The PDK used here is ASAP7 with modified .lib files: the timing, capacitance and power values were changed, while the .lef, .gds and wire RC files are unchanged. All results below are for the modified .lib, and differ from what the original PDK gives.

$ cat src/rtl/nand_seq_ctrl.sv
// nand_seq_ctrl: steps vectors 0..LAST_VEC into the NAND lab block and checks e/f/g against a gate-level reference; HALT_ON_FAIL_EN stops at the first mismatch.
// Latency: SETTLE_CYC+2 cycles per vector, (LAST_VEC+1)*(SETTLE_CYC+2) cycles from first DRIVE to done.
// Backpressure: none; start is ignored while busy and only rst_n aborts a run.
module nand_seq_ctrl #(
    parameter int SETTLE_CYC = 2,
    parameter int LAST_VEC   = 15
) (
    input  logic       clk,
    input  logic       rst_n,
    input  logic       start,
    output logic       a_o,
    output logic       b_o,
    output logic       c_o,
    output logic       d_o,
    input  logic       e_i,
    input  logic       f_i,
    input  logic       g_i,
    output logic       busy,
    output logic       done,
    output logic       pass,
    output logic [4:0] err_cnt,
    output logic [3:0] first_fail,
    output logic       first_fail_vld
);

    localparam logic [2:0] ST_IDLE   = 3'd0;
    localparam logic [2:0] ST_DRIVE  = 3'd1;
    localparam logic [2:0] ST_SETTLE = 3'd2;
    localparam logic [2:0] ST_CHECK  = 3'd3;
    localparam logic [2:0] ST_DONE   = 3'd4;

    localparam logic [3:0] SETTLE_LD = 4'(SETTLE_CYC - 1);
    localparam logic [3:0] LAST_IDX  = 4'(LAST_VEC);

    logic [2:0] state;
    logic [3:0] idx;
    logic [3:0] settle_cnt;

    logic exp_e;
    logic exp_f;
    logic exp_g;
    logic mismatch;
    logic run_end;

    // Reference is taken from the driven pins, which equal idx throughout CHECK.
    always_comb begin
        exp_e    = ~(a_o & b_o);
        exp_f    = ~(c_o & d_o);
        exp_g    = ~(exp_e & exp_f);
        mismatch = (e_i != exp_e) | (f_i != exp_f) | (g_i != exp_g);
`ifdef HALT_ON_FAIL_EN
        run_end  = mismatch | (idx == LAST_IDX);
`else
        run_end  = (idx == LAST_IDX);
`endif
    end

    assign pass = done & (err_cnt == 5'd0);

    always_ff @(posedge clk or negedge rst_n) begin
        if (!rst_n) begin
            state          <= ST_IDLE;
            idx            <= 4'd0;
            settle_cnt     <= 4'd0;
            a_o            <= 1'b0;
            b_o            <= 1'b0;
            c_o            <= 1'b0;
            d_o            <= 1'b0;
            busy           <= 1'b0;
            done           <= 1'b0;
            err_cnt        <= 5'd0;
            first_fail     <= 4'd0;
            first_fail_vld <= 1'b0;
        end else begin
            case (state)
                ST_IDLE, ST_DONE: begin
                    if (start) begin
                        state          <= ST_DRIVE;
                        idx            <= 4'd0;
                        err_cnt        <= 5'd0;
                        first_fail     <= 4'd0;
                        first_fail_vld <= 1'b0;
                        busy           <= 1'b1;
                        done           <= 1'b0;
                    end
                end
                ST_DRIVE: begin
                    {d_o, c_o, b_o, a_o} <= idx;
                    settle_cnt           <= SETTLE_LD;
                    state                <= ST_SETTLE;
                end
                ST_SETTLE: begin
                    if (settle_cnt == 4'd0) begin
                        state <= ST_CHECK;
                    end else begin
                        settle_cnt <= settle_cnt - 4'd1;
                    end
                end
                ST_CHECK: begin
                    if (mismatch) begin
                        if (err_cnt != 5'd16) begin
                            err_cnt <= err_cnt + 5'd1;
                        end
                        if (!first_fail_vld) begin
                            first_fail     <= idx;
                            first_fail_vld <= 1'b1;
                        end
                    end
                    if (run_end) begin
                        state <= ST_DONE;
                        busy  <= 1'b0;
                        done  <= 1'b1;
                    end else begin
                        idx   <= idx + 4'd1;
                        state <= ST_DRIVE;
                    end
                end
                default: begin
                    state <= ST_IDLE;
                end
            endcase
        end
    end

endmodule

$ cat config.mk
export PLATFORM = asap7
export DESIGN_NAME = nand_seq_ctrl
export DESIGN_NICKNAME = d
export VERILOG_FILES = /design/src/rtl/nand_seq_ctrl.sv
export SDC_FILE = /design/constraint.sdc
export NUM_CORES = 1
export LEC_CHECK = 0
export ABC_AREA = 0
export BC_NLDM_LIB_FILES = /design/modified/asap7sc7p5t_AO_RVT_FF_nldm_211120.lib /design/modified/asap7sc7p5t_INVBUF_RVT_FF_nldm_220122.lib /design/modified/asap7sc7p5t_OA_RVT_FF_nldm_211120.lib /design/modified/asap7sc7p5t_SIMPLE_RVT_FF_nldm_211120.lib /design/modified/asap7sc7p5t_SEQ_RVT_FF_nldm_220123.lib
export BUFFER_PORTS_ARGS = -buffer_cell BUFx2_ASAP7_75t_R
export CAP_MARGIN = 20
export CORE_MARGIN = 2
export CORE_UTILIZATION = 40
export CORNER = BC
export DETAILED_ROUTE_END_ITERATION = 10
export REMOVE_ABC_BUFFERS = 1
export SLEW_MARGIN = 20
export SYNTH_ARGS = -nofsm -noshare
export SYNTH_HDL_FRONTEND = slang
export SYNTH_SLANG_ARGS = --single-unit
$ cat constraint.sdc
# times in ps, capacitances in fF
create_clock -name clk -period 351 [get_ports clk]
set_input_delay 70.2 -clock clk [delete_from_list [all_inputs] [get_ports clk]]
set_output_delay 70.2 -clock clk [all_outputs]
set_load 1 [all_outputs]
$ cat asap7_excerpts/config.mk
# Excerpt of asap7/config.mk
# The design's config.mk overrides what is set with ?=.
export DONT_USE_CELLS          = *x1p*_ASAP7* *xp*_ASAP7*
export DONT_USE_CELLS          += SDF* ICG*
export PLACE_DENSITY ?= 0.60
export MIN_ROUTING_LAYER       ?= M2
export MIN_CLK_ROUTING_LAYER   ?= M4
export MAX_ROUTING_LAYER       ?= M7
$ cat asap7_excerpts/tech.lef
# Excerpt of asap7/lef/asap7_tech_1x_201209.lef
LAYER M1
  TYPE ROUTING ;
  DIRECTION VERTICAL ;
  PITCH 0.036 ;
  WIDTH 0.018 ;
END M1
LAYER M2
  TYPE ROUTING ;
  DIRECTION HORIZONTAL ;
  WIDTH 0.018 ;
  PITCH 0.045 0.036 ;
END M2
LAYER M3
  TYPE ROUTING ;
  DIRECTION VERTICAL ;
  PITCH 0.036 ;
  WIDTH 0.018 ;
END M3
LAYER M4
  TYPE ROUTING ;
  DIRECTION HORIZONTAL ;
  PITCH 0.048 ;
  WIDTH 0.024 ;
END M4
LAYER M5
  TYPE ROUTING ;
  DIRECTION VERTICAL ;
  PITCH 0.048 ;
  WIDTH 0.024 ;
END M5
LAYER M6
  TYPE ROUTING ;
  DIRECTION HORIZONTAL ;
  PITCH 0.064 ;
  WIDTH 0.032 ;
END M6
LAYER M7
  TYPE ROUTING ;
  DIRECTION VERTICAL ;
  PITCH 0.064 ;
  WIDTH 0.032 ;
  TYPE ROUTING ;
  DIRECTION VERTICAL ;
END M7
# Excerpt of asap7/lef/asap7sc7p5t_28_R_1x_220121a.lef
SITE asap7sc7p5t
  CLASS CORE ;
  SIZE 0.054 BY 0.270 ;
END asap7sc7p5t
$ cat asap7_excerpts/setRC.tcl
# Excerpt of asap7/setRC.tcl
# kohm/um and fF/um, for estimates until the routed wires are extracted.
set_layer_rc -layer M2 -resistance 4.62311E-02 -capacitance 1.84542E-01
set_layer_rc -layer M3 -resistance 3.63251E-02 -capacitance 1.53955E-01
set_layer_rc -layer M4 -resistance 2.03083E-02 -capacitance 1.89434E-01
set_layer_rc -layer M5 -resistance 1.93005E-02 -capacitance 1.71593E-01
set_layer_rc -layer M6 -resistance 1.18619E-02 -capacitance 1.76146E-01
set_layer_rc -layer M7 -resistance 1.25311E-02 -capacitance 1.47030E-01
set_wire_rc -signal -resistance 3.23151E-02 -capacitance 1.73323E-01
set_wire_rc -clock -resistance 5.13971E-02 -capacitance 1.44549E-01
$ cat asap7_excerpts/modified/cells.lib
/* Modified .lib (not the original ASAP7 values) */
/* An excerpt, not the whole library; the values are the modified ones that the flow read. Cells:
   for some kinds of gate, the type with the most instances after synthesis of the first run. Some
   cells of the worst setup path after synthesis of the first run are included. Delay tables are
   given for some arcs of that path, cut to the rows and columns near its slews and loads. Where
   several tables fit an arc's edges, the slowest sets its delay; tables that set no delay on this
   path are left out. The other tables are samples, cut to their first index points. Units and
   nominal conditions, the same in each file, are given once. Everything else is left out. */
/* /design/modified/asap7sc7p5t_AO_RVT_FF_nldm_211120.lib (modified) */
library (asap7sc7p5t_AO_RVT_FF_nldm_211120) {
  delay_model : table_lookup;
  capacitive_load_unit (1,ff);
  leakage_power_unit : "1pW";
  time_unit : "1ps";
  voltage_unit : "1V";
  nom_voltage : 0.77;
  lu_table_template (delay_template_7x7_x1) {
    variable_1 : input_net_transition;
    variable_2 : total_output_net_capacitance;
  }
  power_lut_template (power_template_7x7_x1) {
    variable_1 : input_transition_time;
    variable_2 : total_output_net_capacitance;
  }
  cell (AO21x1_ASAP7_75t_R) {
    area : 0.08748;
    leakage_power () {
      value : 63.9718;
    }
    pin (Y) {
      direction : output;
      function : "(A1 * A2) + (B)";
      internal_power () {
        related_pin : "B";
        when : "(!A1 * !A2)";
        rise_power (power_template_7x7_x1) {
          index_1 ("5, 10, 20");
          index_2 ("0.72, 1.44");
          values ( \
            "0.107124, 0.112164", \
            "0.101981, 0.106127", \
            "0.0989688, 0.102728" \
          );
        }
      }
    }
    pin (A1) {
      direction : input;
      capacitance : 0.917612;
      rise_capacitance : 0.917612;
      fall_capacitance : 0.905164;
    }
    pin (A2) {
      direction : input;
      capacitance : 0.938576;
      rise_capacitance : 0.938576;
      fall_capacitance : 0.938321;
    }
    pin (B) {
      direction : input;
      capacitance : 0.939005;
      rise_capacitance : 0.927691;
      fall_capacitance : 0.939005;
    }
  }
  cell (AO31x2_ASAP7_75t_R) {
    area : 0.23328;
    pin (Y) {
      direction : output;
      function : "(A1 * A2 * A3) + (B)";
      timing () {
        related_pin : "B";
        timing_sense : positive_unate;
        timing_type : combinational;
        when : "(A1 * A2 * !A3)";
        cell_rise (delay_template_7x7_x1) {
          index_1 ("20, 40, 80, 160");
          index_2 ("5.76, 11.52, 23.04");
          values ( \
            "46.9457, 60.162, 85.0658", \
            "55.0061, 68.3691, 93.2889", \
            "66.6843, 80.2337, 105.479", \
            "83.5104, 97.4824, 122.847" \
          );
        }
      }
    }
    pin (A1) {
      direction : input;
      capacitance : 1.83018;
      rise_capacitance : 1.80596;
      fall_capacitance : 1.83018;
    }
    pin (A2) {
      direction : input;
      capacitance : 1.71335;
      rise_capacitance : 1.71335;
      fall_capacitance : 1.71092;
    }
    pin (A3) {
      direction : input;
      capacitance : 1.69845;
      rise_capacitance : 1.69845;
      fall_capacitance : 1.69612;
    }
    pin (B) {
      direction : input;
      capacitance : 1.47404;
      rise_capacitance : 1.47404;
      fall_capacitance : 1.47303;
    }
  }
  cell (AOI21x1_ASAP7_75t_R) {
    area : 0.11664;
    pin (Y) {
      direction : output;
      function : "(!A1 * !B) + (!A2 * !B)";
      timing () {
        related_pin : "B";
        timing_sense : negative_unate;
        timing_type : combinational;
        when : "(A1 * !A2)";
        cell_rise (delay_template_7x7_x1) {
          index_1 ("10, 20, 40");
          index_2 ("2.88, 5.76");
          values ( \
            "23.6652, 35.5411", \
            "28.7897, 40.719", \
            "37.185, 50.9869" \
          );
        }
        cell_fall (delay_template_7x7_x1) {
          index_1 ("40, 80, 160");
          index_2 ("2.88, 5.76, 11.52");
          values ( \
            "28.4493, 39.6908, 57.397", \
            "36.3664, 51.5778, 74.7926", \
            "46.9164, 66.7359, 97.8288" \
          );
        }
      }
    }
    pin (A1) {
      direction : input;
      capacitance : 1.83489;
      rise_capacitance : 1.81045;
      fall_capacitance : 1.83489;
    }
    pin (A2) {
      direction : input;
      capacitance : 1.61286;
      rise_capacitance : 1.61148;
      fall_capacitance : 1.61286;
    }
    pin (B) {
      direction : input;
      capacitance : 1.8376;
      rise_capacitance : 1.8376;
      fall_capacitance : 1.83391;
    }
  }
}
/* /design/modified/asap7sc7p5t_INVBUF_RVT_FF_nldm_220122.lib (modified) */
library (asap7sc7p5t_INVBUF_RVT_FF_nldm_211120) {
  lu_table_template (delay_template_7x7_x1) {
    variable_1 : input_net_transition;
    variable_2 : total_output_net_capacitance;
  }
  power_lut_template (power_template_7x7_x1) {
    variable_1 : input_transition_time;
    variable_2 : total_output_net_capacitance;
  }
  cell (BUFx2_ASAP7_75t_R) {
    area : 0.0729;
    leakage_power () {
      value : 73.9318;
    }
    pin (Y) {
      direction : output;
      function : "A";
      timing () {
        related_pin : "A";
        timing_sense : positive_unate;
        timing_type : combinational;
        cell_rise (delay_template_7x7_x1) {
          index_1 ("5, 10");
          index_2 ("1.44, 2.88");
          values ( \
            "13.988, 16.5089", \
            "15.6688, 18.1833" \
          );
        }
      }
    }
    pin (A) {
      direction : input;
      capacitance : 0.577042;
      rise_capacitance : 0.577042;
      fall_capacitance : 0.576706;
    }
  }
  cell (INVx1_ASAP7_75t_R) {
    area : 0.04374;
    leakage_power () {
      value : 34.8993;
    }
    pin (Y) {
      direction : output;
      function : "!A";
      timing () {
        related_pin : "A";
        timing_sense : negative_unate;
        timing_type : combinational;
        cell_rise (delay_template_7x7_x1) {
          index_1 ("5, 10, 20");
          index_2 ("0.72, 1.44, 2.88");
          values ( \
            "7.67061, 10.5873, 16.2985", \
            "9.85347, 13.0709, 18.7564", \
            "12.9426, 17.2164, 23.9507" \
          );
        }
      }
      internal_power () {
        related_pin : "A";
        rise_power (power_template_7x7_x1) {
          index_1 ("5, 10");
          index_2 ("0.72, 1.44");
          values ( \
            "0.107719, 0.11094", \
            "0.103715, 0.105653" \
          );
        }
      }
    }
    pin (A) {
      direction : input;
      capacitance : 0.96404;
      rise_capacitance : 0.963986;
      fall_capacitance : 0.96404;
    }
  }
}
/* /design/modified/asap7sc7p5t_OA_RVT_FF_nldm_211120.lib (modified) */
library (asap7sc7p5t_OA_RVT_FF_nldm_211120) {
  lu_table_template (delay_template_7x7_x1) {
    variable_1 : input_net_transition;
    variable_2 : total_output_net_capacitance;
  }
  cell (OAI22x1_ASAP7_75t_R) {
    area : 0.1458;
    leakage_power () {
      value : 88.8577;
    }
    pin (Y) {
      direction : output;
      function : "(!A1 * !A2) + (!B1 * !B2)";
      timing () {
        related_pin : "B1";
        timing_sense : negative_unate;
        timing_type : combinational;
        when : "(A1 * A2 * !B2)";
        cell_rise (delay_template_7x7_x1) {
          index_1 ("40, 80, 160");
          index_2 ("0.72, 1.44");
          values ( \
            "15.447, 17.9717", \
            "19.9713, 23.096", \
            "26.89, 30.7475" \
          );
        }
      }
    }
    pin (A1) {
      direction : input;
      capacitance : 1.56891;
      rise_capacitance : 1.54749;
      fall_capacitance : 1.56891;
    }
    pin (A2) {
      direction : input;
      capacitance : 1.7491;
      rise_capacitance : 1.7491;
      fall_capacitance : 1.74784;
    }
    pin (B1) {
      direction : input;
      capacitance : 1.44675;
      rise_capacitance : 1.44494;
      fall_capacitance : 1.44675;
    }
    pin (B2) {
      direction : input;
      capacitance : 1.63653;
      rise_capacitance : 1.63653;
      fall_capacitance : 1.61498;
    }
  }
}
/* /design/modified/asap7sc7p5t_SIMPLE_RVT_FF_nldm_211120.lib (modified) */
library (asap7sc7p5t_SIMPLE_RVT_FF_nldm_250407) {
  lu_table_template (delay_template_7x7) {
    variable_1 : input_net_transition;
    variable_2 : total_output_net_capacitance;
  }
  cell (AND2x2_ASAP7_75t_R) {
    area : 0.08748;
    cell_leakage_power : 134.343;
    leakage_power () {
      value : 134.343;
    }
    pin (Y) {
      direction : output;
      function : "(A * B)";
    }
    pin (A) {
      direction : input;
      capacitance : 0.701253;
      rise_capacitance : 0.701253;
      fall_capacitance : 0.687253;
    }
    pin (B) {
      direction : input;
      capacitance : 0.715494;
      rise_capacitance : 0.714412;
      fall_capacitance : 0.715494;
    }
  }
  cell (AND3x4_ASAP7_75t_R) {
    area : 0.20412;
    pin (Y) {
      direction : output;
      function : "(A * B * C)";
      timing () {
        related_pin : "A";
        timing_sense : positive_unate;
        timing_type : combinational;
        cell_fall (delay_template_7x7) {
          index_1 ("40, 80, 160");
          index_2 ("5.76, 11.52, 23.04");
          values ( \
            "47.555, 54.1991, 65.7169", \
            "60.2931, 67.2386, 79.0374", \
            "78.6723, 86.2225, 98.4135" \
          );
        }
      }
    }
    pin (A) {
      direction : input;
      capacitance : 1.34572;
      rise_capacitance : 1.34321;
      fall_capacitance : 1.34572;
    }
    pin (B) {
      direction : input;
      capacitance : 1.29048;
      rise_capacitance : 1.29048;
      fall_capacitance : 1.25045;
    }
    pin (C) {
      direction : input;
      capacitance : 1.33448;
      rise_capacitance : 1.33448;
      fall_capacitance : 1.29307;
    }
  }
  cell (NAND2x1_ASAP7_75t_R) {
    area : 0.08748;
    cell_leakage_power : 104.423;
    leakage_power () {
      value : 104.423;
    }
    pin (Y) {
      direction : output;
      function : "(!A) + (!B)";
      timing () {
        related_pin : "A";
        timing_sense : negative_unate;
        timing_type : combinational;
        cell_rise (delay_template_7x7) {
          index_1 ("5, 10");
          index_2 ("0.72, 1.44, 2.88");
          values ( \
            "9.38348, 11.8062, 16.5157", \
            "11.3667, 13.8039, 18.5454" \
          );
        }
      }
    }
    pin (A) {
      direction : input;
      capacitance : 1.42425;
      rise_capacitance : 1.42425;
      fall_capacitance : 1.37981;
    }
    pin (B) {
      direction : input;
      capacitance : 1.42633;
      rise_capacitance : 1.4242;
      fall_capacitance : 1.42633;
    }
  }
  cell (NOR2x1_ASAP7_75t_R) {
    area : 0.08748;
    cell_leakage_power : 52.2951;
    leakage_power () {
      value : 52.2951;
    }
    pin (Y) {
      direction : output;
      function : "(!A * !B)";
      timing () {
        related_pin : "A";
        timing_sense : negative_unate;
        timing_type : combinational;
        cell_rise (delay_template_7x7) {
          index_1 ("5, 10, 20");
          index_2 ("0.72, 1.44, 2.88");
          values ( \
            "10.228, 13.0756, 18.6453", \
            "12.0652, 15.0037, 20.6012", \
            "14.432, 17.9356, 24.1553" \
          );
        }
      }
    }
    pin (A) {
      direction : input;
      capacitance : 1.52522;
      rise_capacitance : 1.47385;
      fall_capacitance : 1.52522;
    }
    pin (B) {
      direction : input;
      capacitance : 1.54587;
      rise_capacitance : 1.54587;
      fall_capacitance : 1.54312;
    }
  }
  cell (OR3x1_ASAP7_75t_R) {
    area : 0.08748;
    cell_leakage_power : 68.4383;
    leakage_power () {
      value : 68.4383;
    }
    pin (Y) {
      direction : output;
      function : "(A) + (B) + (C)";
      timing () {
        related_pin : "A";
        timing_sense : positive_unate;
        timing_type : combinational;
        cell_rise (delay_template_7x7) {
          index_1 ("5, 10, 20");
          index_2 ("0.72, 1.44, 2.88");
          values ( \
            "15.6773, 18.9438, 25.0663", \
            "17.8858, 21.1564, 27.2907", \
            "20.9024, 24.2201, 30.4384" \
          );
        }
      }
    }
    pin (A) {
      direction : input;
      capacitance : 0.875951;
      rise_capacitance : 0.875951;
      fall_capacitance : 0.874306;
    }
    pin (B) {
      direction : input;
      capacitance : 0.821671;
      rise_capacitance : 0.805956;
      fall_capacitance : 0.821671;
    }
    pin (C) {
      direction : input;
      capacitance : 0.865999;
      rise_capacitance : 0.848438;
      fall_capacitance : 0.865999;
    }
  }
  cell (TIEHIx1_ASAP7_75t_R) {
    area : 0.04374;
    cell_leakage_power : 1.40105;
    leakage_power () {
      value : 1.40105;
    }
    pin (H) {
      direction : output;
      function : "1";
    }
  }
  cell (XNOR2x2_ASAP7_75t_R) {
    area : 0.16038;
    cell_leakage_power : 189.869;
    leakage_power () {
      value : 189.869;
    }
    pin (Y) {
      direction : output;
      function : "(A * B) + (!A * !B)";
      timing () {
        related_pin : "A";
        timing_sense : non_unate;
        timing_type : combinational;
        cell_rise (delay_template_7x7) {
          index_1 ("5, 10, 20");
          index_2 ("1.44, 2.88, 5.76");
          values ( \
            "27.9927, 31.0536, 36.5492", \
            "29.5524, 32.6207, 38.1108", \
            "32.2824, 35.3468, 40.851" \
          );
        }
      }
    }
    pin (A) {
      direction : input;
      capacitance : 1.14717;
      rise_capacitance : 1.14038;
      fall_capacitance : 1.14717;
    }
    pin (B) {
      direction : input;
      capacitance : 1.0752;
      rise_capacitance : 1.0752;
      fall_capacitance : 0.97331;
    }
  }
}
/* /design/modified/asap7sc7p5t_SEQ_RVT_FF_nldm_220123.lib (modified) */
library (asap7sc7p5t_SEQ_RVT_FF_nldm_220123) {
  lu_table_template (delay_template_7x7) {
    variable_1 : input_net_transition;
    variable_2 : total_output_net_capacitance;
  }
  power_lut_template (passive_power_template_7x1) {
    variable_1 : input_transition_time;
  }
  cell (DFFASRHQNx1_ASAP7_75t_R) {
    area : 0.37908;
    leakage_power () {
      value : 209.738;
    }
    pin (QN) {
      direction : output;
      function : "IQN";
      timing () {
        related_pin : "CLK";
        timing_sense : non_unate;
        timing_type : rising_edge;
        cell_fall (delay_template_7x7) {
          index_1 ("5, 10");
          index_2 ("2.88, 5.76");
          values ( \
            "66.8619, 80.6376", \
            "69.0611, 82.8326" \
          );
        }
      }
    }
    pin (CLK) {
      direction : input;
      capacitance : 0.503152;
      rise_capacitance : 0.503152;
      fall_capacitance : 0.502958;
      internal_power () {
        when : "(!D * !RESETN * !SETN * !QN)";
        rise_power (passive_power_template_7x1) {
          index_1 ("5, 10, 20");
          values ( \
            "0.28098, 0.276914, 0.272976" \
          );
        }
      }
    }
    pin (D) {
      direction : input;
      capacitance : 0.623429;
      rise_capacitance : 0.623429;
      fall_capacitance : 0.620511;
    }
    pin (RESETN) {
      direction : input;
      capacitance : 0.802909;
      rise_capacitance : 0.802909;
      fall_capacitance : 0.800303;
    }
    pin (SETN) {
      direction : input;
      capacitance : 1.16446;
      rise_capacitance : 1.16211;
      fall_capacitance : 1.16446;
    }
    ff (IQN,IQNN) {
      clear : "!SETN";
      clocked_on : "CLK";
      next_state : "!D";
      preset : "!RESETN";
    }
  }
}
Results with the modified .lib:
---- Word level (Yosys, flattened, before mapping) ----
Index checks and enable logic that the tools add are counted.
storage, ports and cells
  bits in writable memories ............... 0
  register bits after elaboration ......... 27
  latch bits .............................. 0
  input bits .............................. 6
  output and inout port bits .............. 17
  logic and storage cells ................. 78
  memories kept ........................... 0
  memory bits (read-only) ................. 0
cells by class
  bitwise gates (word level) .............. 9
  shifts and indexed selects .............. 0
  equal/unequal tests ..................... 17
  add/subtract/negate cells ............... 3
  multiplexer cells ....................... 24
  reduce and logical (&&, ||, !) cells .... 13
  $mul .................................... 0
  div/mod/pow operators ................... 0
  order comparisons ....................... 0
operator list
  operator                                                               number
  4-bit case mux with 2 select lines                                     3
  4-bit 2-to-1 mux                                                       5
  2-bit inequality test, second input constant                           8
  5-bit 2-to-1 mux                                                       3
  3-bit case mux with 4 select lines                                     1
  5-bit case mux with 2 select lines                                     1
  3-bit 2-to-1 mux                                                       3
  3-bit AND reduction                                                    3
  4-bit AND reduction                                                    2
  3-bit by 2-bit equality test with 1-bit output, second input constant  2
  1-bit case mux with 2 select lines                                     3
  5-bit by 1-bit adder with 5-bit output, second input constant          1
  5-bit logical NOT                                                      1
  1-bit 2-to-1 mux                                                       5
  5-bit inequality test, second input constant                           1
  4-bit by 1-bit adder with 4-bit output, second input constant          1
  1-bit AND                                                              4
  4-bit equality test, second input constant                             1
  4-bit logical NOT                                                      1
  2-bit AND reduction                                                    2
  2-bit nonzero test                                                     2
  4-bit by 1-bit subtractor with 4-bit output, second input constant     1
  3-bit by 1-bit equality test with 1-bit output, second input constant  1
  3-bit equality test, second input constant                             1
  5 further kinds                                                        10

---- Depth between registers and ports, before layout ----
Gate-level depths: netlist of the first run.
  depth after elaboration ................. 8
  mapped depth ............................ 6
  mapped depth without buffers ............ 5

---- Worst setup path before layout of the first run ----
Ideal clock, no wire load.
  path type ............................... reg-to-reg
  from .................................... register state[0]
  to ...................................... register first_fail[0]
  required time ........................... 328.0 ps
  path slack .............................. 29.0 ps
  arrival ................................. 298.9 ps
  stages on the path, launching flop included .. 6
  path through ............................ DFFASRHQNx1 > AND3x4 > AOI21x1 > AO31x2 > AOI21x1 > OAI22x1
on the way
  word-level cells in the longest chain between the ends .. 4
  elaborated cells on any way between the ends .. 10
  those cells by class .................... 5 x eq/ne; 1 x mux; 4 x reduce/logical
RTL lines
  item                                                                                 line  RTL
  start, declared                                                                      35    logic [2:0] state;
  start signal, assigned                                                               62    state <= ST_IDLE;
  start signal, assigned                                                               78    state <= ST_DRIVE;
  start signal, assigned                                                               90    state <= ST_SETTLE;
  3-bit equality test / 3-bit logical NOT (equally long branches)                      75    case (state)
  2-bit OR reduction                                                                   75
  2-bit inequality test (no source line) / 2-bit nonzero test (equally long branches)  n/a
  4-bit AND reduction (no source line)                                                 n/a
  end signal, assigned                                                                 105   first_fail <= idx;
  end, declared                                                                        22    output logic [3:0] first_fail,
Several ways; a longest one is shown, not always the timed one.
A chain may end at the register's enable or synchronous reset.

---- Final worst setup path of the first run ----
Same ends and word-level chain as after synthesis.

---- Use of the excerpt's cells after synthesis of the first run ----
cells by type
  library cell                   number  total area (µm²)
  DFFASRHQNx1                    27      10.235
  INVx1                          25      1.094
  AO21x1                         12      1.050
  OAI22x1                        7       1.021
  AOI21x1                        6       0.700
  AND2x2                         6       0.525
  BUFx2                          6       0.437
  NAND2x1                        5       0.437
  NOR2x1                         5       0.437
  OR3x1                          5       0.437
  AO31x2                         1       0.233
  AND3x4                         1       0.204
  XNOR2x2                        1       0.160
  TIEHIx1                        1       0.044
  types not in the excerpt (20)  42      4.899
  all cells                      150     21.914

---- Worst setup path after synthesis of the first run, arc by arc ----
Ideal clock, no wire load.
launch
  path type ............................... reg-to-reg
  launch clock arrival .................... 0.0 ps
arcs
  library cell  pins       transitions   slew at the input (ps)  fanout  load (fF)  cell delay (ps)
  DFFASRHQNx1   CLK -> QN  rise -> fall  0.0                     3       5.39       76.7
  AND3x4        A -> Y     fall -> fall  55.3                    5       6.93       53.8
  AOI21x1       B -> Y     fall -> rise  23.2                    3       4.49       37.0
  AO31x2        B -> Y     rise -> rise  57.0                    9       9.90       69.6
  AOI21x1       B -> Y     rise -> fall  56.2                    4       5.79       44.6
  OAI22x1       B1 -> Y    fall -> rise  59.4                    1       0.62       17.3
end of the path
  arrival ................................. 298.9 ps
  required time ........................... 328.0 ps
  path slack .............................. 29.0 ps

Results with the modified .lib:
==> results of run 1 <==
## registers in the layout, indices dropped and copies added (netlist names)
signal / cells
first_fail_vld: 1
a_o: 1
state: 3
b_o: 1
c_o: 1
err_cnt: 5
busy: 1
done: 1
idx: 4
first_fail: 4
settle_cnt: 4
d_o: 1
## where the power goes
part           leakage (nW)  switching, W  internal [W]
Combinational          8.91      0.000231      0.000151
Clock                 0.148     0.0000346    0.00000937
Sequential             3.27     0.0000654      0.000136
## layout make-up
type / instances / share of cell area
Clock buffer: 4 / 0.0110
Inverter: 25 / 0.0412
Multi-Input combinational cell: 88 / 0.363
Sequential cell: 27 / 0.386
Tap cell: 52 / 0.0572
Tie cell: 27 / 0.0445
Timing Repair Buffer: 33 / 0.0968
## kinds of logic after synthesis
logic type	Yosys count	synth area share
xor gates and xnor gates	2	0.0146
buffers and inverters	34	0.0912
AOI/OAI and AO/OA	47	0.253
DFF	27	0.467
and+or+nand+nor	39	0.172
other	1	0.00200
## synthesized netlist by cell type (all sizes together), types with 2 or more instances
cell type and n:
OR3 6, AOI21 6, BUF 9, AOI22 2
OAI21 4, OAI22 7, AND4 3, AO21 12
NAND2 6, AO32 3, INV 25, OR2 4
AND2 6, OA211 2, NOR2 6, AND3 5
DFFASRHQN 27, OA21 7, AND5 2
## routing by layer
layer	global-route usage	part of all wire	vias to the layer above	routed length (um)
M7	0	0	-	0
M6	0	0	0	0
M5	0.00858	0.016	0	7
M4	0.0134	0.086	15	37
M3	0.0805	0.48	81	209
M2	0.0965	0.41	838	176
M1	-	-	590	-
## worst min-delay path by stage
stage	slack [ps]	to	depth (start not counted)	from
2_1_floorplan	46	a_o$_DFFE_PN0P_	0	rst_n
3_3_place_gp	57	first_fail_vld$_DFFE_PN0P_	1	first_fail_vld$_DFFE_PN0P_
3_5_place_dp	57	first_fail[3]$_DFFE_PN0P_	1	first_fail[3]$_DFFE_PN0P_
4_1_cts	26	state[0]$_DFFE_PN0P_	1	rst_n
5_1_grt	24	state[1]$_DFFE_PN0P_	1	rst_n
6_report	25	state[0]$_DFFE_PN0P_	1	rst_n
## stage by stage
step / area (um^2) / hold slack [ps] / setup TNS (ps) / std cells / util
5_1_grt: 26.5 / 23.9 / 0 / 256 / 0.514
3_3_place_gp: 25.8 / 56.8 / 0 / 247 / 0.500
2_1_floorplan: 22.1 / 46.0 / -140 / 167 / -
3_5_place_dp: 25.8 / 56.9 / 0 / 247 / 0.500
4_1_cts: 26.3 / 25.8 / 0 / 254 / 0.511
6_report: 26.5 / 24.6 / 0 / 256 / 0.514
## cells in the final DEF (no fill, tap or decap), types with 6 or more instances in the layout
cell / instances
AOI21x1: 6
BUFx2: 26
TIEHIx1: 27
OA21x2: 7
AND2x2: 6
INVx1: 25
BUFx3: 11
DFFASRHQNx1: 27
OAI22x1: 7
AO21x1: 12
## repair_timing
action                                  4_1_cts  5_1_grt
endpoints found under the setup margin        4        4
setup buffers                                 3        2
endpoints found under the hold margin         0        0
==> impl_results.md, run 1 <==
* Setup ws final at 23.0 ps
* Yosys warning total at 1
* Clk_skew at 3.58 ps
* Die Footprint at 130 um^2
* IO buf count at 22
* Routed vias at 1524
* Storage element area at 10.2 um^2
* FF-to-FF Start: state[0]$_DFFE_PN0P_
* Row count at 26
* Min cycle time layout at 328 ps
* CTS clock-pin slew for the worst setup and hold paths at 35 ps
* Worst skew pair latency at 42 ps
* Worst Setup SP: state[0]$_DFFE_PN0P_
* Num CTS Buffers at 3
* Ratio of cells with drive above 1 in the final layout at 0.309
* Crit path DAT at 351 ps
* GRT Overall Usage at 0.0411
* Dpl hpwl at 343 um
* CTS Hold Bufs at 0
* CP max-delay cell: DFFASRHQNx1
* Sequential-to-total area share from yosys stat at 0.467
* Period utilisation layout at 0.935
* Worst Setup EP: first_fail[0]$_DFFE_PN0P_
* Die Y at 11.4 um
* Top FF cell, synth: DFFASRHQNx1
* Width of the die at 11.4 um
* Syn Std Cell Area at 21.9 um^2
* Synth-to-Final Area Change at 21.0%
* PD cells at 23700 nW/um^2
* Hold Vio Cnt, Final at 0
* Routed WL at 431 um
* Setup crit start kind: register
* Dpl ws at 4.76 ps
* Tot Pwr at 0.000628 W
* Max-slew violation count at 0
* Post-synth top area share at 0.467
* Post-cts sizing count at 0
* CTS Buffer Depth at 2
* Vias in the first global route at 1434
* Overflow after GRT at 0
* Peak VDD IR at 4.12 mV
* Crit-path cells: AND3x4 > AOI21x1 > AO31x2 > AOI21x1 > OAI22x1
* Area contributors post-synth: DFFASRHQNx1 (47%), INVx1 (5.0%), AO21x1 (4.8%)
* R2R setup slack at 23 ps
* Post-DRT Antenna Nets at 0
* Worst setup EP type: register
* Final setup vio count at 0
* Routability Congestion at 0.529
* H-tree lvl count at 1
* Vias/cell at 5.95
* Drt first pass iters at 4
* Outcome: finished, final reports clean
* Max FO, Critical Path at 8
* Synth Area per Inst at 0.146 um^2
* Bufs and invs on worst path at 0
* Starting DRT DRC Count at 69
* Post-synthesis cell type count at 34
* CP max stage delay at 82 ps
* Filler cells at 293
* RSZ-0062 raised after global routing: false
* Cells after synthesis at 150
* CTS tree: built
* Largest net degree at the start of global routing at 28
* Leak at 12.3 nW
* Seq cells post-synth at 27
* # diodes at 0
* Synth async-reset ratio at 1.00
* Core area at 51.6 um^2
* Crit-path most repeated cell: AOI21x1
* Max Freq at 3.05 GHz
* Area of the multi-input gates at 9.64 um^2
* Worst hold path type: in2async
* Relative slew slack at 0.700
* Final net count at 211
* Worst EP required at 374 ps
* Crit-path leading delay family: compound AO/OA/AOI/OAI gates
* Yosys top cell by area: DFFASRHQNx1
* CP Depth at 5
* Initial Utilization at 0.425
* Critical path type: reg2reg
* Drt wl/cell at 1.68 um
* Root Buffer: BUFx2
* Maxcap violations at 0
* Worst slew pin tran at 96.1 ps
* Total I/O pin count at 23
* Clock sink count at 27
* First-pass GRT wire length at 714 um
* DRC at 0
* R2r endpoint: first_fail[0]$_DFFE_PN0P_
* Worst Reg-to-Reg Cells at 5
Power figures use the tool's default switching activity.
==> run 2: changes to the inputs <==
Settings changed: MAX_ROUTING_LAYER set to M5.
Clock period 351 ps to 300 ps, I/O delays scaled along.
Results with the modified .lib:
==> impl_results.md, run 2 (synthesized netlist as in run 1, its figures left out) <==
* Outcome: finished, final reports clean
* Overflow after GRT at 0
* Initial Utilization at 0.425
* RSZ-0062 raised after global routing: false
* Commonest non-fill, non-tap cell in the layout: BUFx3
* CTS tree: built
* Hold Vio Cnt, Final at 0
* M4 wire length at 34 um
* Vias in the first global route at 1472
* Reg with most FFs: err_cnt
* Number of flip-flops in the largest register at 5
* Ratio of cells with drive above 1 in the final layout at 0.368
* IO buf count at 22
* First-pass GRT wire length at 703 um
* Worst EP required at 323 ps
* Max-slew violation count at 0
* Setup crit start kind: register
* Wire length on M3 at 215 um
* Drt wl/cell at 1.58 um
* CTS Buffer Depth at 2
* DRC at 0
* Row count at 26
* Placed instance count at 264
* Width of the die at 11.4 um
* Routed WL at 435 um
* Worst hold path type: in2async
* Setup TNS at 0 ps
* Root Buffer: BUFx2
* Max FO, Critical Path at 7
* Max Freq at 3.43 GHz
* CTS clock-pin slew for the worst setup and hold paths at 36 ps
* H-tree lvl count at 1
* Final net count at 230
* Min cycle time layout at 291 ps
* GRT Overall Usage at 0.0524
* Worst setup EP type: register
* Period utilisation layout at 0.972
* Relative slew slack at 0.696
* Filler cells at 276
* Routed vias at 1612
* # diodes at 0
* Synth-to-Final Area Change at 28.9%
* Setup ws final at 8.52 ps
* Peak VDD IR at 4.45 mV
* Non-filler instance count after layout at 275
* Num CTS Buffers at 3
* WL M2 at 177 um
* Starting DRT DRC Count at 47
* Most frequent cells in the layout: BUFx3 (29), DFFASRHQNx1 (27), TIEHIx1 (27)
* Final setup vio count at 0
* Clock sink count at 27
* Post-DRT Antenna Nets at 0
* Worst slew pin tran at 97.3 ps
* Leak at 13.7 nW
* Dpl ws at -4.63 ps
* Worst skew pair latency at 42 ps
* PD cells at 27500 nW/um^2
* Dpl hpwl at 350 um
* Total I/O pin count at 23
* Routability Congestion at 0.580
* Maxcap violations at 0
* Vias/cell at 5.86
* Core area at 51.6 um^2
* Critical path type: reg2reg
* Largest net degree at the start of global routing at 28
* Clk_skew at 4.49 ps
* Post-cts sizing count at 0
* Drt first pass iters at 4
* Die Footprint at 130 um^2
* Die Y at 11.4 um
* CTS Hold Bufs at 0
* Crit path DAT at 314 ps
-- run 2: critical path, stage by stage (launching register included) --
cell,delay [ps]
DFFASRHQNx1,76
BUFx3,25
OAI22x1,11
XNOR2x2,42
AO31x2,41
OR3x2,62
OAI22x1,15
-- run 2: per-layer routing --
layer / part of all wire / vias up / global-route usage
M6: 0 / 0 / -
M1: - / 628 / -
M7: 0 / - / -
M5: 0.016 / 0 / 0.00919
M2: 0.41 / 903 / 0.0897
M4: 0.078 / 15 / 0.0167
M3: 0.49 / 66 / 0.0800
-- run 2: through the flow --
stage               area (um^2)  utilization  power [W]  hold WS, ps
floorplan                  22.1            -   0.000593         35.8
global placement           27.3        0.530   0.000703         56.8
detailed placement         27.3        0.530   0.000708         55.6
CTS                        28.0        0.543   0.000772         15.5
global route               28.2        0.548   0.000810         10.0
finish                     28.2        0.548   0.000777         11.6
-- run 2: final timing paths --
check | cells after the start | slack [ps] | endpoint | startpoint
max in group asynchronous | 1 | 257 | err_cnt[2]$_DFFE_PN0P_ | rst_n
worst max register to register | 6 | 9 | first_fail[2]$_DFFE_PN0P_ | c_o$_DFFE_PN0P_
worst max-delay path | 6 | 9 | first_fail[2]$_DFFE_PN0P_ | c_o$_DFFE_PN0P_
min in group clk | 1 | 56 | first_fail_vld$_DFFE_PN0P_ | first_fail_vld$_DFFE_PN0P_
worst min register to register | 1 | 56 | first_fail_vld$_DFFE_PN0P_ | first_fail_vld$_DFFE_PN0P_
worst min-delay path | 1 | 12 | state[0]$_DFFE_PN0P_ | rst_n
-- run 2: report_power, final --
group	switching, W	internal [W]
Clock	0.0000394	0.0000110
Combinational	0.000311	0.000209
Sequential	0.0000475	0.000159
-- run 2: area by class of cell --
cell class / count / area (um^2) / share of cell area
Multi-Input combinational cell: 88 / 9.64 / 0.341
Tie cell: 27 / 1.18 / 0.0418
Timing Repair Buffer: 52 / 4.29 / 0.152
Sequential cell: 27 / 10.2 / 0.362
Clock buffer: 4 / 0.292 / 0.0103
Inverter: 25 / 1.09 / 0.0387
Tap cell: 52 / 1.52 / 0.0537
-- run 2: what timing repair did --
| action | in CTS | in global routing |
|---|---|---|
| pin swaps | 1 | 2 |
| endpoints found under the setup margin | 6 | 6 |
| setup buffers | 4 | 3 |
| gates cloned | 0 | 0 |
==> run 3: changes to the inputs <==
Settings changed: RECOVER_POWER set to 100.
Results with the modified .lib:
==> impl_results.md, run 3 (synthesized netlist as in run 1, its figures left out) <==
* Dpl cell area at 27.3 um^2
* Row count at 26
* Width of the die at 11.4 um
* Post-DRT Antenna Nets at 0
* M4 usage at 0.0167
* Hold Vio Cnt, Final at 0
* Commonest non-fill, non-tap cell in the layout: BUFx2
* Outcome: finished, final reports clean
* Starting DRT DRC Count at 47
* PD cells at 27400 nW/um^2
* Core area at 51.6 um^2
* Leak at 13.5 nW
* GRT Overall Usage at 0.0524
* Final setup vio count at 0
* Die Footprint at 130 um^2
* Overflow after GRT at 0
* Non-filler instance count after layout at 275
* Ratio of cells with drive above 1 in the final layout at 0.368
* Max-slew violation count at 0
* H-tree lvl count at 1
* Total I/O pin count at 23
* Worst slew pin tran at 97.4 ps
* GR Util M3 at 0.0800
* Synth-to-Final Area Change at 28.3%
* Routed vias at 1603
* Peak VDD IR at 4.42 mV
* Final net count at 230
* Post-route cell area at 28.1 um^2
* M4 wire length at 34 um
* RSZ-0062 raised after global routing: false
* Worst hold path type: in2async
* Max Freq at 3.43 GHz
* Setup crit start kind: register
* Filler cells at 278
* Wire length on M3 at 215 um
* Root Buffer: BUFx2
* Drt wl/cell at 1.59 um
* Placed instance count at 264
* Die Y at 11.4 um
* CTS clock-pin slew for the worst setup and hold paths at 36 ps
* Clk_skew at 4.53 ps
* Worst setup EP type: register
* IO buf count at 22
* Crit path DAT at 334 ps
* Critical path type: reg2reg
* Worst skew pair latency at 42 ps
* Relative slew slack at 0.696
* Reg with most FFs: err_cnt
* Maxcap violations at 0
* Num CTS Buffers at 3
* Area of the multi-input gates at 9.64 um^2
* Drt first pass iters at 4
* Min cycle time layout at 292 ps
* CTS Buffer Depth at 2
* Gr busiest metal: M2
* Dpl hpwl at 350 um
* Routability Congestion at 0.580
* Most frequent cells in the layout: BUFx2 (35), DFFASRHQNx1 (27), TIEHIx1 (27)
* M2 usage at 0.0897
* Routed WL at 437 um
* Largest net degree at the start of global routing at 28
* First-pass GRT wire length at 703 um
* FF-to-FF Start: state[0]$_DFFE_PN0P_
* Worst Reg-to-Reg Cells at 7
* # diodes at 0
* Clock sink count at 27
* WL M2 at 178 um
* Storage element area at 10.2 um^2
* Vias/cell at 5.83
* Number of flip-flops in the largest register at 5
* Period utilisation layout at 0.973
* R2r endpoint: settle_cnt[1]$_DFFE_PN0P_
* Setup TNS at 0 ps
* CTS tree: built
* Initial Utilization at 0.425
* Max FO, Critical Path at 10
* R2R setup slack at 8 ps
* DRC at 0
* Vias in the first global route at 1472
* Worst EP required at 342 ps
* Fin util at 0.545
-- run 3: cell types whose count changed in the layout (fill, tap and decap cells not counted) --
cell	previous run	this run
BUFx2	26	35
BUFx3	29	20
-- run 3: worst max-delay path, cell delays in order, from the launching register on --
cell         delay, ps
DFFASRHQNx1         74
BUFx3               23
BUFx3               24
INVx1               24
OR4x1               51
AO21x1              32
AO22x1              34
AO21x1              26
-- run 3: where the power goes --
part | switching [W] | internal, W
Clock | 0.0000393 | 0.0000110
Combinational | 0.000311 | 0.000203
Sequential | 0.0000471 | 0.000159
-- run 3: layer usage --
layer  up-vias  part of all wire
M2         895              0.41
M1         628                 -
M3          65              0.49
M4          15             0.078
M6           0                 0
M7           -                 0
M5           0             0.016
-- run 3: worst max-delay path by stage --
stage | from | end | slack, ps
floorplan | state[0]$_DFFE_PN0P_ | first_fail[0]$_DFFE_PN0P_ | -77
global placement | state[1]$_DFFE_PN0P_ | first_fail[0]$_DFFE_PN0P_ | 3
detailed placement | state[1]$_DFFE_PN0P_ | first_fail[2]$_DFFE_PN0P_ | -5
CTS | d_o$_DFFE_PN0P_ | err_cnt[3]$_DFFE_PN0P_ | 0.3
global route | c_o$_DFFE_PN0P_ | err_cnt[3]$_DFFE_PN0P_ | 0.6
finish | state[0]$_DFFE_PN0P_ | settle_cnt[1]$_DFFE_PN0P_ | 8
-- run 3: repair_timing --
item	4_1_cts	5_1_grt
hold buffers	0	0
endpoints found under the setup margin	6	6
pin swaps	1	2
setup buffers	4	3
gates resized for setup	0	0
-- run 3: metrics by stage --
stage	worst slack (ps)	hold WS, ps	total power (W)
floorplan	-76.7	35.8	0.000593
global placement	3.07	56.8	0.000703
detailed placement	-4.63	55.6	0.000708
CTS	0.256	15.5	0.000772
global route	0.591	10.0	0.000803
finish	8.13	11.6	0.000770
-- run 3: final cells by class --
type | instances | share of cell area
Clock buffer | 4 | 0.0104
Inverter | 25 | 0.0389
Multi-Input combinational cell | 88 | 0.343
Sequential cell | 27 | 0.364
Tap cell | 52 | 0.0539
Tie cell | 27 | 0.0420
Timing Repair Buffer | 52 | 0.148
